**src/rtl/proc_pkg.sv**
```systemverilog
// rtl/proc_pkg.sv - shared opcode, ALU op-class and sequencer state constants
//
// Purpose: constants shared between the multi-cycle sequencer and the
//          datapath decode logic, plus a helper that classifies a latched opcode.
// Ports:   none (package)
package proc_pkg;

    localparam logic [4:0] OP_AR   = 5'b00000;
    localparam logic [4:0] OP_T    = 5'b00001;
    localparam logic [4:0] OP_HALT = 5'b11111;

    localparam logic [3:0] ALUOP_ARITH = 4'b0010;
    localparam logic [3:0] ALUOP_PASS  = 4'b0000;

    localparam logic [2:0] ST_IDLE   = 3'd0;
    localparam logic [2:0] ST_FETCH  = 3'd1;
    localparam logic [2:0] ST_DECODE = 3'd2;
    localparam logic [2:0] ST_EXEC   = 3'd3;
    localparam logic [2:0] ST_WB     = 3'd4;
    localparam logic [2:0] ST_HALT   = 3'd5;
    localparam logic [2:0] ST_FAULT  = 3'd6;

    typedef enum logic [1:0] {
        INSTR_AR,
        INSTR_T,
        INSTR_HALT,
        INSTR_ILLEGAL
    } instr_class_e;

    function automatic instr_class_e classify_opcode(input logic [4:0] op);
        instr_class_e cls;
        case (op)
            OP_AR:   cls = INSTR_AR;
            OP_T:    cls = INSTR_T;
            OP_HALT: cls = INSTR_HALT;
            default: cls = INSTR_ILLEGAL;
        endcase
        return cls;
    endfunction

endpackage

```
**src/rtl/seq_timeout_counter.sv**
```systemverilog
// rtl/seq_timeout_counter.sv - clearable up-counter with terminal flag for fetch timeout
//
// Purpose: counts cycles spent waiting for an instruction-memory ack.
// Ports:
//   CLK     in  clock, rising edge
//   RESET   in  synchronous active-high reset
//   clr     in  return count to zero (takes priority over inc)
//   inc     in  one more cycle waited without ack
//   expire  out this waiting cycle is the LIMIT-th one
module seq_timeout_counter #(
    parameter int LIMIT = 15,
    parameter int W     = 8
) (
    input  logic CLK,
    input  logic RESET,
    input  logic clr,
    input  logic inc,
    output logic expire
);

    localparam logic [W-1:0] LAST = W'(LIMIT - 1);

    logic [W-1:0] count;

    // count holds the number of earlier unanswered cycles, so the current
    // cycle is the LIMIT-th one when count equals LIMIT-1.
    assign expire = inc && (count == LAST);

    always_ff @(posedge CLK) begin
        if (RESET || clr) begin
            count <= '0;
        end else if (inc && !expire) begin
            count <= count + W'(1);
        end
    end

endmodule

```
**src/rtl/multicycle_sequencer.sv**
```systemverilog
// rtl/multicycle_sequencer.sv - multi-cycle fetch/decode/execute/writeback control FSM
//
// Purpose: sequences instruction fetch over an ack handshake and drives the
//          PC, IR, ALU op class, register-file write and write-mux selects.
// Optional: define MULTICYCLE_SEQ_PERF_COUNTER_EN to add cycle_count and
//           retired_count performance counters.
// Ports:
//   CLK, RESET        clock (rising edge), synchronous active-high reset
//   run               level; start/continue execution
//   imem_ack, instr   instruction memory response; instr valid with ack
//   imem_req          fetch request, held until ack or timeout
//   ir_write          load IR (FETCH cycle with ack)
//   pc_write          advance PC (WB)
//   reg_write         register-file write enable (WB)
//   alu_op            op class to ALU control
//   sel_art_reg       write-register select: 0=instr[14:11], 1=instr[22:19]
//   sel_art_data      write-data select: 0=ALU result, 1=sext(instr[18:0])
//   busy              FSM in FETCH/DECODE/EXEC/WB
//   halted, fault     sticky status, cleared only by RESET
//   cycle_count       (optional) busy cycles
//   retired_count     (optional) WB cycles plus HALT entries
module multicycle_sequencer #(
    parameter int IMEM_TIMEOUT = 15,
    parameter int CNT_W        = 32
) (
    input  logic        CLK,
    input  logic        RESET,
    input  logic        run,
    input  logic        imem_ack,
    input  logic [31:0] instr,
    output logic        imem_req,
    output logic        ir_write,
    output logic        pc_write,
    output logic        reg_write,
    output logic [3:0]  alu_op,
    output logic        sel_art_reg,
    output logic        sel_art_data,
    output logic        busy,
    output logic        halted,
    output logic        fault
`ifdef MULTICYCLE_SEQ_PERF_COUNTER_EN
    ,
    output logic [CNT_W-1:0] cycle_count,
    output logic [CNT_W-1:0] retired_count
`endif
);

    import proc_pkg::*;

    if (IMEM_TIMEOUT < 1 || IMEM_TIMEOUT > 255 || CNT_W < 1) begin : g_bad_params
        $error("multicycle_sequencer: IMEM_TIMEOUT must be 1..255 and CNT_W >= 1");
    end

    logic [2:0] state_q;
    logic [2:0] state_d;
    logic [4:0] opcode_q;
    logic       fetch_wait;
    logic       fetch_expired;
    logic       fetch_done;
    logic       is_t_instr;

    // Only the opcode field is consumed here; operand fields go straight to the datapath.
    logic unused_instr_bits;
    assign unused_instr_bits = ^instr[26:0];

    assign fetch_done = (state_q == ST_FETCH) && imem_ack;
    assign fetch_wait = (state_q == ST_FETCH) && !imem_ack;
    assign is_t_instr = (classify_opcode(opcode_q) == INSTR_T);

    // Cleared outside FETCH so every fetch starts a fresh timeout window.
    seq_timeout_counter #(
        .LIMIT (IMEM_TIMEOUT),
        .W     (8)
    ) u_fetch_timeout (
        .CLK    (CLK),
        .RESET  (RESET),
        .clr    (!fetch_wait),
        .inc    (fetch_wait),
        .expire (fetch_expired)
    );

    always_comb begin
        state_d = state_q;
        case (state_q)
            ST_IDLE: begin
                if (run) state_d = ST_FETCH;
            end
            ST_FETCH: begin
                // Ack checked first: an ack in the terminal cycle still succeeds.
                if (imem_ack)           state_d = ST_DECODE;
                else if (fetch_expired) state_d = ST_FAULT;
            end
            ST_DECODE: begin
                case (classify_opcode(opcode_q))
                    INSTR_AR:   state_d = ST_EXEC;
                    INSTR_T:    state_d = ST_WB;
                    INSTR_HALT: state_d = ST_HALT;
                    default:    state_d = ST_FAULT;
                endcase
            end
            ST_EXEC:  state_d = ST_WB;
            ST_WB:    state_d = run ? ST_FETCH : ST_IDLE;
            ST_HALT:  state_d = ST_HALT;
            ST_FAULT: state_d = ST_FAULT;
            default:  state_d = ST_FAULT;
        endcase
    end

    always_ff @(posedge CLK) begin
        if (RESET) begin
            state_q  <= ST_IDLE;
            opcode_q <= 5'b00000;
        end else begin
            state_q <= state_d;
            if (fetch_done) opcode_q <= instr[31:27];
        end
    end

    always_comb begin
        imem_req     = 1'b0;
        ir_write     = 1'b0;
        pc_write     = 1'b0;
        reg_write    = 1'b0;
        alu_op       = ALUOP_PASS;
        sel_art_reg  = 1'b0;
        sel_art_data = 1'b0;
        case (state_q)
            ST_FETCH: begin
                imem_req = 1'b1;
                ir_write = imem_ack;
            end
            ST_EXEC: begin
                alu_op = ALUOP_ARITH;
            end
            ST_WB: begin
                pc_write  = 1'b1;
                reg_write = 1'b1;
                if (is_t_instr) begin
                    sel_art_reg  = 1'b1;
                    sel_art_data = 1'b1;
                    alu_op       = ALUOP_PASS;
                end else begin
                    alu_op = ALUOP_ARITH;
                end
            end
            default: begin
            end
        endcase
    end

    assign busy   = (state_q == ST_FETCH) || (state_q == ST_DECODE) ||
                    (state_q == ST_EXEC)  || (state_q == ST_WB);
    assign halted = (state_q == ST_HALT);
    assign fault  = (state_q == ST_FAULT);

`ifdef MULTICYCLE_SEQ_PERF_COUNTER_EN
    logic retire_event;
    assign retire_event = (state_q == ST_WB) ||
                          ((state_q == ST_DECODE) && (state_d == ST_HALT));

    always_ff @(posedge CLK) begin
        if (RESET) begin
            cycle_count   <= '0;
            retired_count <= '0;
        end else begin
            if (busy)         cycle_count   <= cycle_count + CNT_W'(1);
            if (retire_event) retired_count <= retired_count + CNT_W'(1);
        end
    end
`endif

endmodule
```
**config.mk**
```make
export PLATFORM = ihp-sg13g2
export DESIGN_NAME = multicycle_sequencer
export DESIGN_NICKNAME = d
export VERILOG_FILES = /design/src/rtl/proc_pkg.sv /design/src/rtl/seq_timeout_counter.sv /design/src/rtl/multicycle_sequencer.sv
export SDC_FILE = /design/constraint.sdc
export NUM_CORES = 1
export LEC_CHECK = 0
export BUFFER_PORTS_ARGS = -buffer_cell sg13g2_buf_4
export CORE_AREA = 20 20 83 86
export DETAILED_ROUTE_END_ITERATION = 10
export DIE_AREA = 0 0 103 106
export GPL_TIMING_DRIVEN = 0
export PLACE_DENSITY = 0.8
export SLEW_MARGIN = 20
export SYNTH_ARGS = -nofsm -noshare
export SYNTH_HDL_FRONTEND = slang
export SYNTH_HIERARCHICAL = 1
export SYNTH_SLANG_ARGS = --single-unit
```
**constraint.sdc**
```tcl
create_clock -name CLK -period 2.5 [get_ports CLK]
set_input_delay 0.5 -clock CLK [delete_from_list [all_inputs] [get_ports CLK]]
set_output_delay 0.5 -clock CLK [all_outputs]
set_load 0.01 [all_outputs]
```
**ihp-sg13g2_excerpts/config.mk**
```make
# Excerpt of ihp-sg13g2/config.mk
# A value set with ?= is a default, which the design's own settings replace.
export DONT_USE_CELLS += \
sg13g2_lgcp_1 \
sg13g2_sighold \
sg13g2_slgcp_1 \
sg13g2_dfrbp_2
export CORE_MARGIN ?= 17.5
export PLACE_DENSITY ?= 0.65
export MIN_ROUTING_LAYER    ?= Metal2
export MAX_ROUTING_LAYER    ?= Metal5
```
**ihp-sg13g2_excerpts/tech.lef**
```lef
# Excerpt of ihp-sg13g2/lef/sg13g2_tech.lef
LAYER Metal2
  TYPE ROUTING ;
  DIRECTION VERTICAL ;
  PITCH 0.48 ;
  WIDTH 0.20 ;
END Metal2
LAYER Metal3
  TYPE ROUTING ;
  DIRECTION HORIZONTAL ;
  PITCH 0.42 ;
  WIDTH 0.20 ;
END Metal3
LAYER Metal4
  TYPE ROUTING ;
  DIRECTION VERTICAL ;
  PITCH 0.48 ;
  WIDTH 0.20 ;
END Metal4
LAYER Metal5
  TYPE ROUTING ;
  DIRECTION HORIZONTAL ;
  PITCH 0.42 ;
  WIDTH 0.20 ;
END Metal5
# Excerpt of ihp-sg13g2/lef/sg13g2_stdcell.lef
SITE CoreSite
  CLASS CORE ;
  SIZE 0.48 BY 3.78 ;
END CoreSite
```
**ihp-sg13g2_excerpts/setRC.tcl**
```tcl
# Excerpt of ihp-sg13g2/setRC.tcl
# kohm/um and pF/um, for estimates until the routed wires are extracted.
set_layer_rc -layer Metal2 -resistance 2.53519E-03 -capacitance 1.69121E-04
set_layer_rc -layer Metal3 -resistance 1.54329E-03 -capacitance 1.82832E-04
set_layer_rc -layer Metal4 -resistance 6.31424E-04 -capacitance 1.66454E-04
set_layer_rc -layer Metal5 -resistance 6.84051E-04 -capacitance 8.57431E-05
set_wire_rc -signal -resistance 2.07259E-03 -capacitance 1.73072E-04
set_wire_rc -clock -resistance 2.48603E-03 -capacitance 1.44812E-04
```
**ihp-sg13g2_excerpts/cells.lib**
```liberty
/* Excerpt of the cell library that the flow read, with its values unchanged. Cells: for some kinds
   of gate, the type with the most instances after synthesis of run 1. It also covers part of the
   worst setup path after layout of run 1. Some of that path's arcs have their delay table, with
   only the index points near the path's slews and loads. Everything else is left out. */
/* ihp-sg13g2/lib/sg13g2_stdcell_typ_1p20V_25C.lib */
library (sg13g2_stdcell_typ_1p20V_25C) {
  delay_model : table_lookup;
  capacitive_load_unit (1,pf);
  leakage_power_unit : "1pW";
  time_unit : "1ns";
  voltage_unit : "1V";
  nom_temperature : 25;
  nom_voltage : 1.2;
  operating_conditions (sg13g2_stdcell_typ_1p20V_25C) {
    process : 1;
    temperature : 25;
    voltage : 1.2;
  }
  lu_table_template (TIMING_DELAY_7x7ds1) {
    variable_1 : input_net_transition;
    variable_2 : total_output_net_capacitance;
  }
  cell (sg13g2_a21oi_1) {
    area : 9.072;
    cell_leakage_power : 114.477;
    pin (Y) {
      direction : "output";
      function : "!((A1*A2)+B1)";
      max_capacitance : 0.3;
    }
    pin (A1) {
      direction : "input";
      capacitance : 0.00301392;
    }
    pin (A2) {
      direction : "input";
      capacitance : 0.00304949;
    }
    pin (B1) {
      direction : "input";
      capacitance : 0.00287829;
    }
  }
  cell (sg13g2_and3_2) {
    area : 12.7008;
    pin (X) {
      direction : "output";
      function : "(A*B*C)";
      max_capacitance : 0.6;
      timing () {
        related_pin : "C";
        timing_sense : positive_unate;
        timing_type : combinational;
        cell_rise (TIMING_DELAY_7x7ds1) {
          index_1 ("0.0186, 0.0966, 0.174");
          index_2 ("0.001, 0.0468");
          values ( \
            "0.125011, 0.213921", \
            "0.155033, 0.24422", \
            "0.177916, 0.268346" \
          );
        }
      }
    }
    pin (A) {
      direction : "input";
      capacitance : 0.00255446;
    }
    pin (B) {
      direction : "input";
      capacitance : 0.00252396;
    }
    pin (C) {
      direction : "input";
      capacitance : 0.00252784;
    }
  }
  cell (sg13g2_buf_1) {
    area : 7.2576;
    pin (X) {
      direction : "output";
      function : "A";
      max_capacitance : 0.3;
      timing () {
        related_pin : "A";
        timing_sense : positive_unate;
        timing_type : combinational;
        cell_rise (TIMING_DELAY_7x7ds1) {
          index_1 ("0.0186, 0.0966");
          index_2 ("0.0234, 0.039");
          values ( \
            "0.115315, 0.158891", \
            "0.149228, 0.192875" \
          );
        }
        cell_fall (TIMING_DELAY_7x7ds1) {
          index_1 ("0.0186, 0.0966, 0.174");
          index_2 ("0.001, 0.0234, 0.039");
          values ( \
            "0.0526983, 0.107891, 0.142774", \
            "0.0854813, 0.142136, 0.177085", \
            "0.105421, 0.163464, 0.198522" \
          );
        }
      }
    }
    pin (A) {
      direction : "input";
      capacitance : 0.00226339;
    }
  }
  cell (sg13g2_buf_8) {
    area : 23.5872;
    pin (X) {
      direction : "output";
      function : "A";
      max_capacitance : 2.4;
      timing () {
        related_pin : "A";
        timing_sense : positive_unate;
        timing_type : combinational;
        cell_rise (TIMING_DELAY_7x7ds1) {
          index_1 ("0.0186, 0.0966");
          index_2 ("0.001, 0.1872");
          values ( \
            "0.0558704, 0.128711", \
            "0.0936785, 0.167695" \
          );
        }
        cell_fall (TIMING_DELAY_7x7ds1) {
          index_1 ("0.0186, 0.0966, 0.174");
          index_2 ("0.001, 0.1872, 0.312");
          values ( \
            "0.0630408, 0.128584, 0.164302", \
            "0.100198, 0.166951, 0.202729", \
            "0.124937, 0.193854, 0.229647" \
          );
        }
      }
    }
    pin (A) {
      direction : "input";
      capacitance : 0.00856578;
    }
  }
  cell (sg13g2_dfrbpq_1) {
    area : 48.9888;
    cell_leakage_power : 510.516;
    pin (Q) {
      direction : "output";
      function : "IQ";
      max_capacitance : 0.3;
      timing () {
        related_pin : "CLK";
        timing_sense : non_unate;
        timing_type : rising_edge;
        cell_fall (TIMING_DELAY_7x7ds1) {
          index_1 ("0.0186, 0.0966");
          index_2 ("0.001, 0.0234");
          values ( \
            "0.154285, 0.209118", \
            "0.191894, 0.246853" \
          );
        }
      }
    }
    pin (CLK) {
      direction : "input";
      capacitance : 0.00276968;
    }
    pin (D) {
      direction : "input";
      capacitance : 0.00141962;
    }
    pin (RESET_B) {
      direction : "input";
      capacitance : 0.00508666;
    }
    ff (IQ,IQN) {
      clear : "RESET_B'";
      clocked_on : "CLK";
      next_state : "D";
    }
  }
  cell (sg13g2_nand2_1) {
    area : 7.2576;
    cell_leakage_power : 81.2456;
    pin (Y) {
      direction : "output";
      function : "!(A*B)";
      max_capacitance : 0.3;
    }
    pin (A) {
      direction : "input";
      capacitance : 0.00288593;
    }
    pin (B) {
      direction : "input";
      capacitance : 0.00297812;
    }
  }
  cell (sg13g2_nor2_1) {
    area : 7.2576;
    cell_leakage_power : 82.9235;
    pin (Y) {
      direction : "output";
      function : "!(A+B)";
      max_capacitance : 0.3;
    }
    pin (A) {
      direction : "input";
      capacitance : 0.00304068;
    }
    pin (B) {
      direction : "input";
      capacitance : 0.00291906;
    }
  }
  cell (sg13g2_nor2_2) {
    area : 10.8864;
    pin (Y) {
      direction : "output";
      function : "!(A+B)";
      max_capacitance : 0.3;
      timing () {
        related_pin : "B";
        timing_sense : negative_unate;
        timing_type : combinational;
        cell_rise (TIMING_DELAY_7x7ds1) {
          index_1 ("0.0966, 0.174");
          index_2 ("0.001, 0.0234");
          values ( \
            "0.0515849, 0.133242", \
            "0.062146, 0.161613" \
          );
        }
      }
    }
    pin (A) {
      direction : "input";
      capacitance : 0.00580332;
    }
    pin (B) {
      direction : "input";
      capacitance : 0.00560432;
    }
  }
  cell (sg13g2_o21ai_1) {
    area : 9.072;
    cell_leakage_power : 126.64;
    pin (Y) {
      direction : "output";
      function : "!((A1+A2)*B1)";
      max_capacitance : 0.3;
    }
    pin (A1) {
      direction : "input";
      capacitance : 0.00337155;
    }
    pin (A2) {
      direction : "input";
      capacitance : 0.0033406;
    }
    pin (B1) {
      direction : "input";
      capacitance : 0.00320963;
    }
  }
}
```
Cells and area after synthesis of run 1, for the excerpt's cell types
instances and area
  cell type                      number  area of all instances (um2)
  dfrbpq_1                       16      783.8
  a21oi_1                        11      99.8
  nand2_1                        11      79.8
  nor2_1                         9       65.3
  o21ai_1                        7       63.5
  buf_1                          6       43.5
  buf_8                          2       47.2
  and3_2                         1       12.7
  nor2_2                         1       10.9
  types not in the excerpt (21)  54      575.1
  total                          118     1,781.7

Worst setup path after layout of run 1, arc by arc
Extracted parasitics: loads include the wires, and delays are computed at the effective capacitance, not at the whole load.

launch
  path kind = flip-flop to output port
  launch clock arrival = 0.1785 ns

arc by arc
  cell type  arc       edges         input wire delay (ns)  input transition (ns)  output load (pF)  arc delay (ns)
  dfrbpq_1   CLK -> Q  rise -> fall  0.0000                 0.0441                 0.0089            0.1860
  buf_8      A -> X    fall -> fall  0.0000                 0.0362                 0.0075            0.0737
  buf_1      A -> X    fall -> fall  0.0001                 0.0192                 0.0366            0.1372
  nor2_2     B -> Y    fall -> rise  0.0007                 0.1183                 0.0118            0.0962
  and3_2     C -> X    rise -> rise  0.0000                 0.0790                 0.0197            0.1844
  buf_8      A -> X    rise -> rise  0.0003                 0.0658                 0.0100            0.0823
  buf_1      A -> X    rise -> rise  0.0000                 0.0209                 0.0319            0.1400
  buf_4      A -> X    rise -> rise  0.0002                 0.1357                 0.0169            0.1408

end of the path
  arrival time = 1.2209 ns
  required time = 2.0000 ns
  setup slack = 0.7791 ns

==> results by group, run 1 <==
Run status
  – Status: finished, final reports clean

CTS
  – Sink Count: 16
  – CTS clk-pin slew, worst paths: 0.05 ns
  – CTS resizes: 0
  – Num CTS Buffers: 5
  – Clk root buf: buf_2
  – # Post-CTS Setup Buffers: 0
  – Worst-Skew Late Latency: 0.18 ns
  – Clk buf depth: 2
  – H-tree levels: 2
  – CTS Hold Bufs: 0
  – CTS tree: done

Worst setup path
  – Critical Path Fanout Max: 8
  – Req. time, crit path: 2.00 ns
  – Delay of the slowest critical-path stage: 0.19 ns
  – Worst EP arrival: 1.22 ns
  – Crit path cell chain: buf_8 > buf_1 > nor2_2 > and3_2 > buf_8 > buf_1 > buf_4
  – Crit path max-delay cell type: dfrbpq_1
  – Setup Crit Path Kind: reg -> out
  – Type of origin of the critical path: flop
  – CP Capture Type: primary output

Logic synthesis
  – Mux share of post-synthesis cell area: 2.04%
  – Synthesized cell area: 0.00178 mm²
  – Compound-Gate Fraction of Synth Area: 11.4%
  – Area contributors post-synth: dfrbpq_1 (44%), a21oi_1 (5.6%), nand2_1 (4.5%), nor2_1 (3.7%), nor2b_1 (3.6%)
  – Synth cell types: 30
  – Post-synthesis simple-gate area fraction: 30.3%
  – Cell taking the most area after synthesis: dfrbpq_1
  – Yosys Warn Count: 4
  – Seq/Total Area, Yosys: 44.0%
  – Mapped Cells: 118
  – Ys flop type: dfrbpq_1
  – Share of the synthesized area in the top cell type: 44.0%
  – Largest family of logic cells by synthesized area: simple AND/OR/NAND/NOR gates
  – Post-synthesis xor/xnor area fraction: 3.26%
  – Commonest cells in the netlist: dfrbpq_1 (16), a21oi_1 (11), nand2_1 (11)
  – Count leader, synth: dfrbpq_1
  – Mapped Avg Cell Area: 15.1 µm²
  – Synth Register Bits: 16

Detailed routing
  – Drt first-iter violations: 60
  – Detail Route Antenna Nets: 0
  – Drt drc: 0
  – Total wire length: 3.05 mm
  – Via density: 5.20
  – 1st-pass router iterations: 2
  – Detailed-route via count: 832
  – Avg WL per Cell: 19.0 µm

Timing
  – F_max: 581 MHz
  – Final slew viol count: 0
  – Final hold vios: 0
  – Max-fanout violation count: 0
  – Min setup slack post-route: 0.779 ns
  – RSZ-0062 raised after global routing: no
  – Final min period: 1.72 ns
  – Final setup violation count: 0
  – Max transition margin: 91.1%
  – Final TNS setup: 0 ns
  – Actual slew at the worst max-slew pin: 0.223 ns
  – Fin crit share: 68.8%
  – Final clock skew: 0.00604 ns

Die
  – Die height: 106 µm
  – Rows: 16
  – Io pins: 49
  – Die area: 0.0109 mm²
  – Die width: 103 µm
  – Starting Density: 47.2%
  – N_taps: 0
  – Core Region: 0.00377 mm²

Placed design
  – GPL Wtd Cong: 0.526
  – # port buffers: 18
  – Placement Cell Area: 0.00218 mm²
  – DPL Wire Length: 2.48 mm
  – Dpl ws: 0.901 ns

Global route
  – Largest net degree at the start of global routing: 9
  – Aggregate global routing overflow: 0
  – Initial antenna violation count: 0
  – Vias in the first global route: 872
  – Gr usage total: 4.43%
  – First-pass GRT wire length: 5.13 mm

Finish
  – Antenna diodes: 0
  – Share of cells above drive strength 1: 18.8%
  – Multi-input gate area: 838 µm²
  – Final core occ: 59.0%
  – Fill count: 210
  – Post-Layout Inst Area: 0.00223 mm²
  – Nets: 198
  – Layout area overhead: 24.9%
  – Reg area: 784 µm²

Worst hold path
  – Worst min path class: reg -> reg

Run
  – Max cap viols: 0

Power
  – Maximum vdd drop: 2250 µV
  – Total power: 758 µW
  – Pwr Density: 341 mW/mm²
  – Leak: 0.107 µW
[area by class of cell]
type | count | share of cell area [%]
multi-input cells | 84 | 37.7
flip-flops and latches | 16 | 35.2
repair buffers | 21 | 12.7
tie cells | 19 | 6.19
plain buffers | 9 | 4.73
clock buffers | 5 | 2.04
inverters | 6 | 1.47
[layout by cell type, fill, tap and decap left out]
master    count
a21oi_1      11
a221oi_1      2
a22oi_1       1
and2_1        5
and3_2        1
and4_1        1
buf_1         9
buf_2         5
buf_4        19
buf_8         2
dfrbpq_1     16
inv_1         6
mux2_1        2
nand2_1      11
nand2b_1      6
nand3_1       1
nand3b_1      3
nand4_1       2
nor2_1        9
nor2_2        1
nor2b_1       7
nor3_2        1
nor4_1        2
nor4_2        1
o21ai_1       7
or2_1         3
or3_1         3
tiehi        16
tielo         3
xnor2_1       2
xor2_1        2
[metrics by stage]
stage / hold slack (ns) / instances
finish: 0.330 / 160
global route: 0.354 / 160
CTS: 0.332 / 160
detailed placement: 0.318 / 155
global placement: 0.304 / 152
floorplan: 0.290 / 134
[flip-flops by register name, summed over array words and instances, names as in the netlist]
signal / count
state_q: 3
opcode_q: 5
u_fetch_timeout/count: 8
[power by group]
group | switching [µW] | internal (µW) | total (µW)
clock | 54.1 | 39.5 | 93.7
sequential | 15.9 | 383 | 399
combinational | 122 | 144 | 266
[logic make-up after synthesis]
| group | count (synthesis) |
|---|---|
| flops | 16 |
| compound gates | 21 |
| simple gates | 57 |
| mux | 2 |
| other cells | 3 |
| xor+xnor | 4 |
| buf+inv | 15 |
[routing by layer]
metal   track usage [%]  wire length, µm  vias to the layer above
Metal5                0                0                        -
Metal2             12.1             1780                      357
Metal4                0               29                        0
Metal3             6.48             1240                        6
Metal1                -                -                      469
[worst max-delay path, delay by kind of cell (launching register included)]
family        cells  cell delay, ns
buf+inv           5            0.57
simple gates      2            0.28
flops             1            0.19
[path summary, 6_finish.rpt]
path / from / endpoint / slack (ns) / depth (start not counted)
max: state_q[2] / ir_write / 0.78 / 7
min: u_fetch_timeout/count[7] / u_fetch_timeout/count[7] / 0.33 / 2
max reg2reg: state_q[2] / state_q[0] / 1.05 / 11
min reg2reg: u_fetch_timeout/count[7] / u_fetch_timeout/count[7] / 0.33 / 2
Note: power is estimated with default switching activity, not from simulation.
==> inputs of run 2 (changes only) <==
- clock period: 2.5 -> 1.6 ns (I/O delays scaled with it)
==> results by group, run 2 (synthesis results as in run 1) <==
Timing
  – Actual slew at the worst max-slew pin: 0.223 ns
  – Final min period: 1.49 ns
  – Min Hold Slack: 0.285 ns
  – Fin crit share: 93.4%
  – Final hold vios: 0
  – Final slew viol count: 0
  – RSZ-0062 raised after global routing: no
  – Final setup violation count: 0
  – Max-fanout violation count: 0
  – Final clock skew: 0.00611 ns
  – Max transition margin: 91.1%
  – Final TNS setup: 0 ns
  – F_max: 670 MHz

Die
  – Core Region: 0.00377 mm²
  – Die height: 106 µm
  – N_taps: 0
  – Die area: 0.0109 mm²
  – Starting Density: 47.2%
  – Die width: 103 µm
  – Rows: 16
  – Io pins: 49

Worst setup path
  – Critical Path Fanout Max: 8
  – R2R depth: 11
  – CP Capture Type: primary output
  – Reg2reg end: state_q[0]
  – Type of origin of the critical path: flop
  – Req. time, crit path: 1.28 ns
  – Reg-to-reg slack, setup: 0.22 ns
  – Setup Crit Path Kind: reg -> out
  – Worst EP arrival: 1.17 ns
  – Reg2Reg Launch Point: state_q[2]

Placed design
  – DPL Wire Length: 2.48 mm
  – GPL Wtd Cong: 0.526
  – # port buffers: 18
  – Dpl cells: 155

Finish
  – Max FFs per register: 8
  – Fill count: 208
  – Nets: 198
  – Largest register by flop count: u_fetch_timeout/count
  – Layout area overhead: 25.9%
  – Most frequent cells in the layout: buf_4 (19), dfrbpq_1 (16), tiehi (16)
  – Most common cell after layout, fill and taps aside: buf_4
  – Share of cells above drive strength 1: 20.6%
  – Final core occ: 59.4%
  – Biggest regs: u_fetch_timeout/count x8, opcode_q x5, state_q x3
  – Final non-filler cell total: 160
  – Antenna diodes: 0

Worst hold path
  – Worst min path class: in -> reg
  – Hold Crit Start: RESET
  – Hold EP: opcode_q[1]
  – Hold Crit Depth: 2

Global route
  – Largest net degree at the start of global routing: 9
  – Initial antenna violation count: 0
  – Vias in the first global route: 872
  – First-pass GRT wire length: 5.13 mm
  – Aggregate global routing overflow: 0
  – Gr usage total: 4.43%

Detailed routing
  – Drt first-iter violations: 42
  – Wl on Metal2: 1.83 mm
  – Detail Route Antenna Nets: 0
  – WL Metal4: 24 µm
  – Drt drc: 0
  – 1st-pass router iterations: 2
  – Avg WL per Cell: 19.4 µm
  – Detailed-route via count: 834
  – Metal3 routed WL: 1.25 mm
  – Total wire length: 3.10 mm
  – Via density: 5.21

CTS
  – Num CTS Buffers: 5
  – H-tree levels: 2
  – Worst-Skew Late Latency: 0.19 ns
  – Clk root buf: buf_2
  – CTS Hold Bufs: 0
  – CTS tree: done
  – CTS clk-pin slew, worst paths: 0.05 ns
  – # Post-CTS Setup Buffers: 0
  – Clk buf depth: 2
  – Sink Count: 16

Power
  – Leak: 0.107 µW
  – Maximum vdd drop: 3550 µV
  – Pwr Density: 533 mW/mm²

Run status
  – Status: finished, final reports clean

Run
  – Max cap viols: 0
## run 2: power by group
group	switching, µW	total, µW	internal [µW]
combinational	196	423	226
sequential	25.7	624	599
clock	85.5	147	61.7
## run 2: final cells by class
class	count	area, µm²	area share (%)
timing repair buffer	21	285	12.7
buffer	9	105	4.69
clock buffer	5	45.4	2.02
tie	19	138	6.15
multi-input combinational	84	853	38.0
sequential	16	784	35.0
inverter	6	32.7	1.46
## run 2: metrics by stage
stage / cell area (µm²) / total power (µW) / setup slack [ns]
floorplan: 1900 / 889 / 0.449
global placement: 2160 / 1030 / 0.337
detailed placement: 2180 / 1050 / 0.149
CTS: 2230 / 1190 / 0.0422
global route: 2240 / 1260 / 0.00789
finish: 2240 / 1190 / 0.106
## run 2: worst max-delay path, stage by stage (launching register included)
cell      delay [ns]
dfrbpq_1        0.19
buf_8           0.07
buf_1           0.15
nor2b_1         0.15
nor2b_1         0.18
a22oi_1         0.10
inv_1           0.05
buf_4           0.09
## run 2: metal layers
metal / part of all wire, % / vias to the layer above / track usage (%)
Metal3: 40 / 4 / 6.48
Metal5: 0 / - / 0
Metal4: 0.77 / 0 / 0
Metal2: 59 / 361 / 12.1
Metal1: - / 469 / -
## run 2: how the worst max path moves through the flow
stage	start	endpoint	slack (ns)	depth (start not counted)
final	state_q[2]	alu_op[1]	0.11	7
after global routing	state_q[2]	alu_op[1]	0.008	7
after CTS	state_q[2]	ir_write	0.04	7
after detailed placement	state_q[2]	state_q[0]	0.15	11
after global placement	state_q[1]	u_fetch_timeout/count[6]	0.34	7
after floorplan	state_q[2]	u_fetch_timeout/count[6]	0.45	8
## run 2: timing repair
action | CTS | global route
resized for setup | 0 | 3
hold endpoints to repair | 0 | 0
setup endpoints to repair | 0 | 3
==> inputs of run 3 (changes only) <==
- CTS_BUF_LIST: unset -> sg13g2_buf_8 sg13g2_buf_16
==> results by group, run 3 (synthesis results as in run 1) <==
Finish
  – Biggest regs: u_fetch_timeout/count x8, opcode_q x5, state_q x3
  – Share of cells above drive strength 1: 19.4%
  – Most frequent cells in the layout: buf_4 (19), dfrbpq_1 (16), tiehi (16)
  – Largest register by flop count: u_fetch_timeout/count
  – Final non-filler cell total: 160
  – Post-Layout Inst Area: 0.00230 mm²
  – Most common cell after layout, fill and taps aside: buf_4
  – Nets: 198
  – Antenna diodes: 0
  – Max FFs per register: 8
  – Layout area overhead: 29.2%

Timing
  – Final setup violation count: 0
  – RSZ-0062 raised after global routing: no
  – Final TNS setup: 0 ns
  – F_max: 669 MHz
  – Max-fanout violation count: 0
  – Final slew viol count: 0
  – Final hold vios: 0
  – Max transition margin: 91.1%
  – Fin crit share: 93.5%
  – Final min period: 1.50 ns
  – Actual slew at the worst max-slew pin: 0.223 ns
  – Min setup slack post-route: 0.104 ns
  – Min Hold Slack: 0.325 ns
  – Final clock skew: 0.00148 ns

Detailed routing
  – 1st-pass router iterations: 4
  – Wl on Metal2: 1.67 mm
  – Avg WL per Cell: 19.3 µm
  – Drt first-iter violations: 69
  – Total wire length: 3.09 mm
  – Via density: 5.55
  – WL Metal4: 137 µm
  – Drt drc: 0
  – Detailed-route via count: 888
  – Detail Route Antenna Nets: 0
  – Metal3 routed WL: 1.28 mm

Worst setup path
  – Worst EP arrival: 1.18 ns
  – Reg2reg end: state_q[0]
  – R2R depth: 11
  – CP Capture Type: primary output
  – Req. time, crit path: 1.28 ns
  – Reg2Reg Launch Point: state_q[2]
  – Type of origin of the critical path: flop
  – Reg-to-reg slack, setup: 0.22 ns
  – Crit path launch: state_q[2]
  – Critical Path Fanout Max: 8
  – Worst Setup EP: ir_write
  – Setup Crit Path Kind: reg -> out

Power
  – Leak: 0.105 µW
  – Pwr Density: 600 mW/mm²
  – Maximum vdd drop: 4030 µV

Global route
  – Vias in the first global route: 882
  – First-pass GRT wire length: 5.18 mm
  – Initial antenna violation count: 0
  – Gr usage total: 4.57%
  – Aggregate global routing overflow: 0
  – Largest net degree at the start of global routing: 9

Die
  – Io pins: 49
  – Rows: 16
  – Starting Density: 47.2%
  – Die width: 103 µm
  – Core Region: 0.00377 mm²
  – N_taps: 0
  – Die height: 106 µm
  – Die area: 0.0109 mm²

CTS
  – Num CTS Buffers: 5
  – # Post-CTS Setup Buffers: 0
  – Sink Count: 16
  – CTS tree: done
  – Clk root buf: buf_8
  – CTS clk-pin slew, worst paths: 0.02 ns
  – H-tree levels: 2
  – Clk buf depth: 2
  – CTS Hold Bufs: 0
  – Worst-Skew Late Latency: 0.14 ns

Run
  – Max cap viols: 0

Placed design
  – Placement Cell Area: 0.00218 mm²
  – Dpl ws: 0.149 ns
  – Dpl cells: 155
  – DPL Wire Length: 2.48 mm
  – GPL Wtd Cong: 0.526
  – # port buffers: 18

Worst hold path
  – Worst min path class: reg -> reg

Run status
  – Status: finished, final reports clean
## run 3: changes by cell type in the layout (fill, tap and decap cells not counted)
cell	before	now
buf_2	6	0
buf_8	2	7
nor4_1	1	2
nor4_2	2	1
buf_1	8	9
## run 3: report_power, final
group | internal (µW) | switching, µW | total (µW)
clock network | 229 | 107 | 336
logic | 225 | 192 | 417
registers | 603 | 24.8 | 627
total | 1060 | 324 | 1380
## run 3: critical path: stages, from the launching register on
cell and delay (ns):
dfrbpq_1 0.18, buf_8 0.07, buf_1 0.14, nor2_2 0.10
and3_2 0.18, buf_8 0.08, buf_1 0.14, buf_4 0.14
## run 3: layout make-up
class                   count  area (µm²)
fillers                   204        1470
multi-input cells          84         842
flip-flops and latches     16         784
repair buffers             21         283
tie cells                  19         138
clock buffers               5         118
plain buffers               9         105
inverters                   6        32.7
## run 3: worst min path at each step
stage	from	to	slack (ns)	depth (start not counted)
floorplan	u_fetch_timeout/count[7]	u_fetch_timeout/count[7]	0.29	2
global placement	u_fetch_timeout/count[7]	u_fetch_timeout/count[7]	0.30	2
detailed placement	opcode_q[3]	opcode_q[3]	0.32	2
CTS	u_fetch_timeout/count[7]	u_fetch_timeout/count[7]	0.33	2
global route	RESET	opcode_q[1]	0.34	2
finish	u_fetch_timeout/count[7]	u_fetch_timeout/count[7]	0.33	2
## run 3: stage by stage
stage,total power [µW],utilization [%]
2_1_floorplan,889,-
3_3_place_gp,1030,57.2
3_5_place_dp,1050,57.8
4_1_cts,1390,60.9
5_1_grt,1450,61.0
6_report,1380,61.0
## run 3: layer usage
| metal | share of wire, % | track usage [%] |
|---|---|---|
| Metal4 | 4.4 | 0.0460 |
| Metal3 | 41 | 6.02 |
| Metal5 | 0 | 0 |
| Metal2 | 54 | 13.3 |
## run 3: repair_timing
item / in CTS / in global routing
setup endpoints to repair: 0 / 1
hold endpoints to repair: 0 / 0
gates resized for setup: 0 / 1
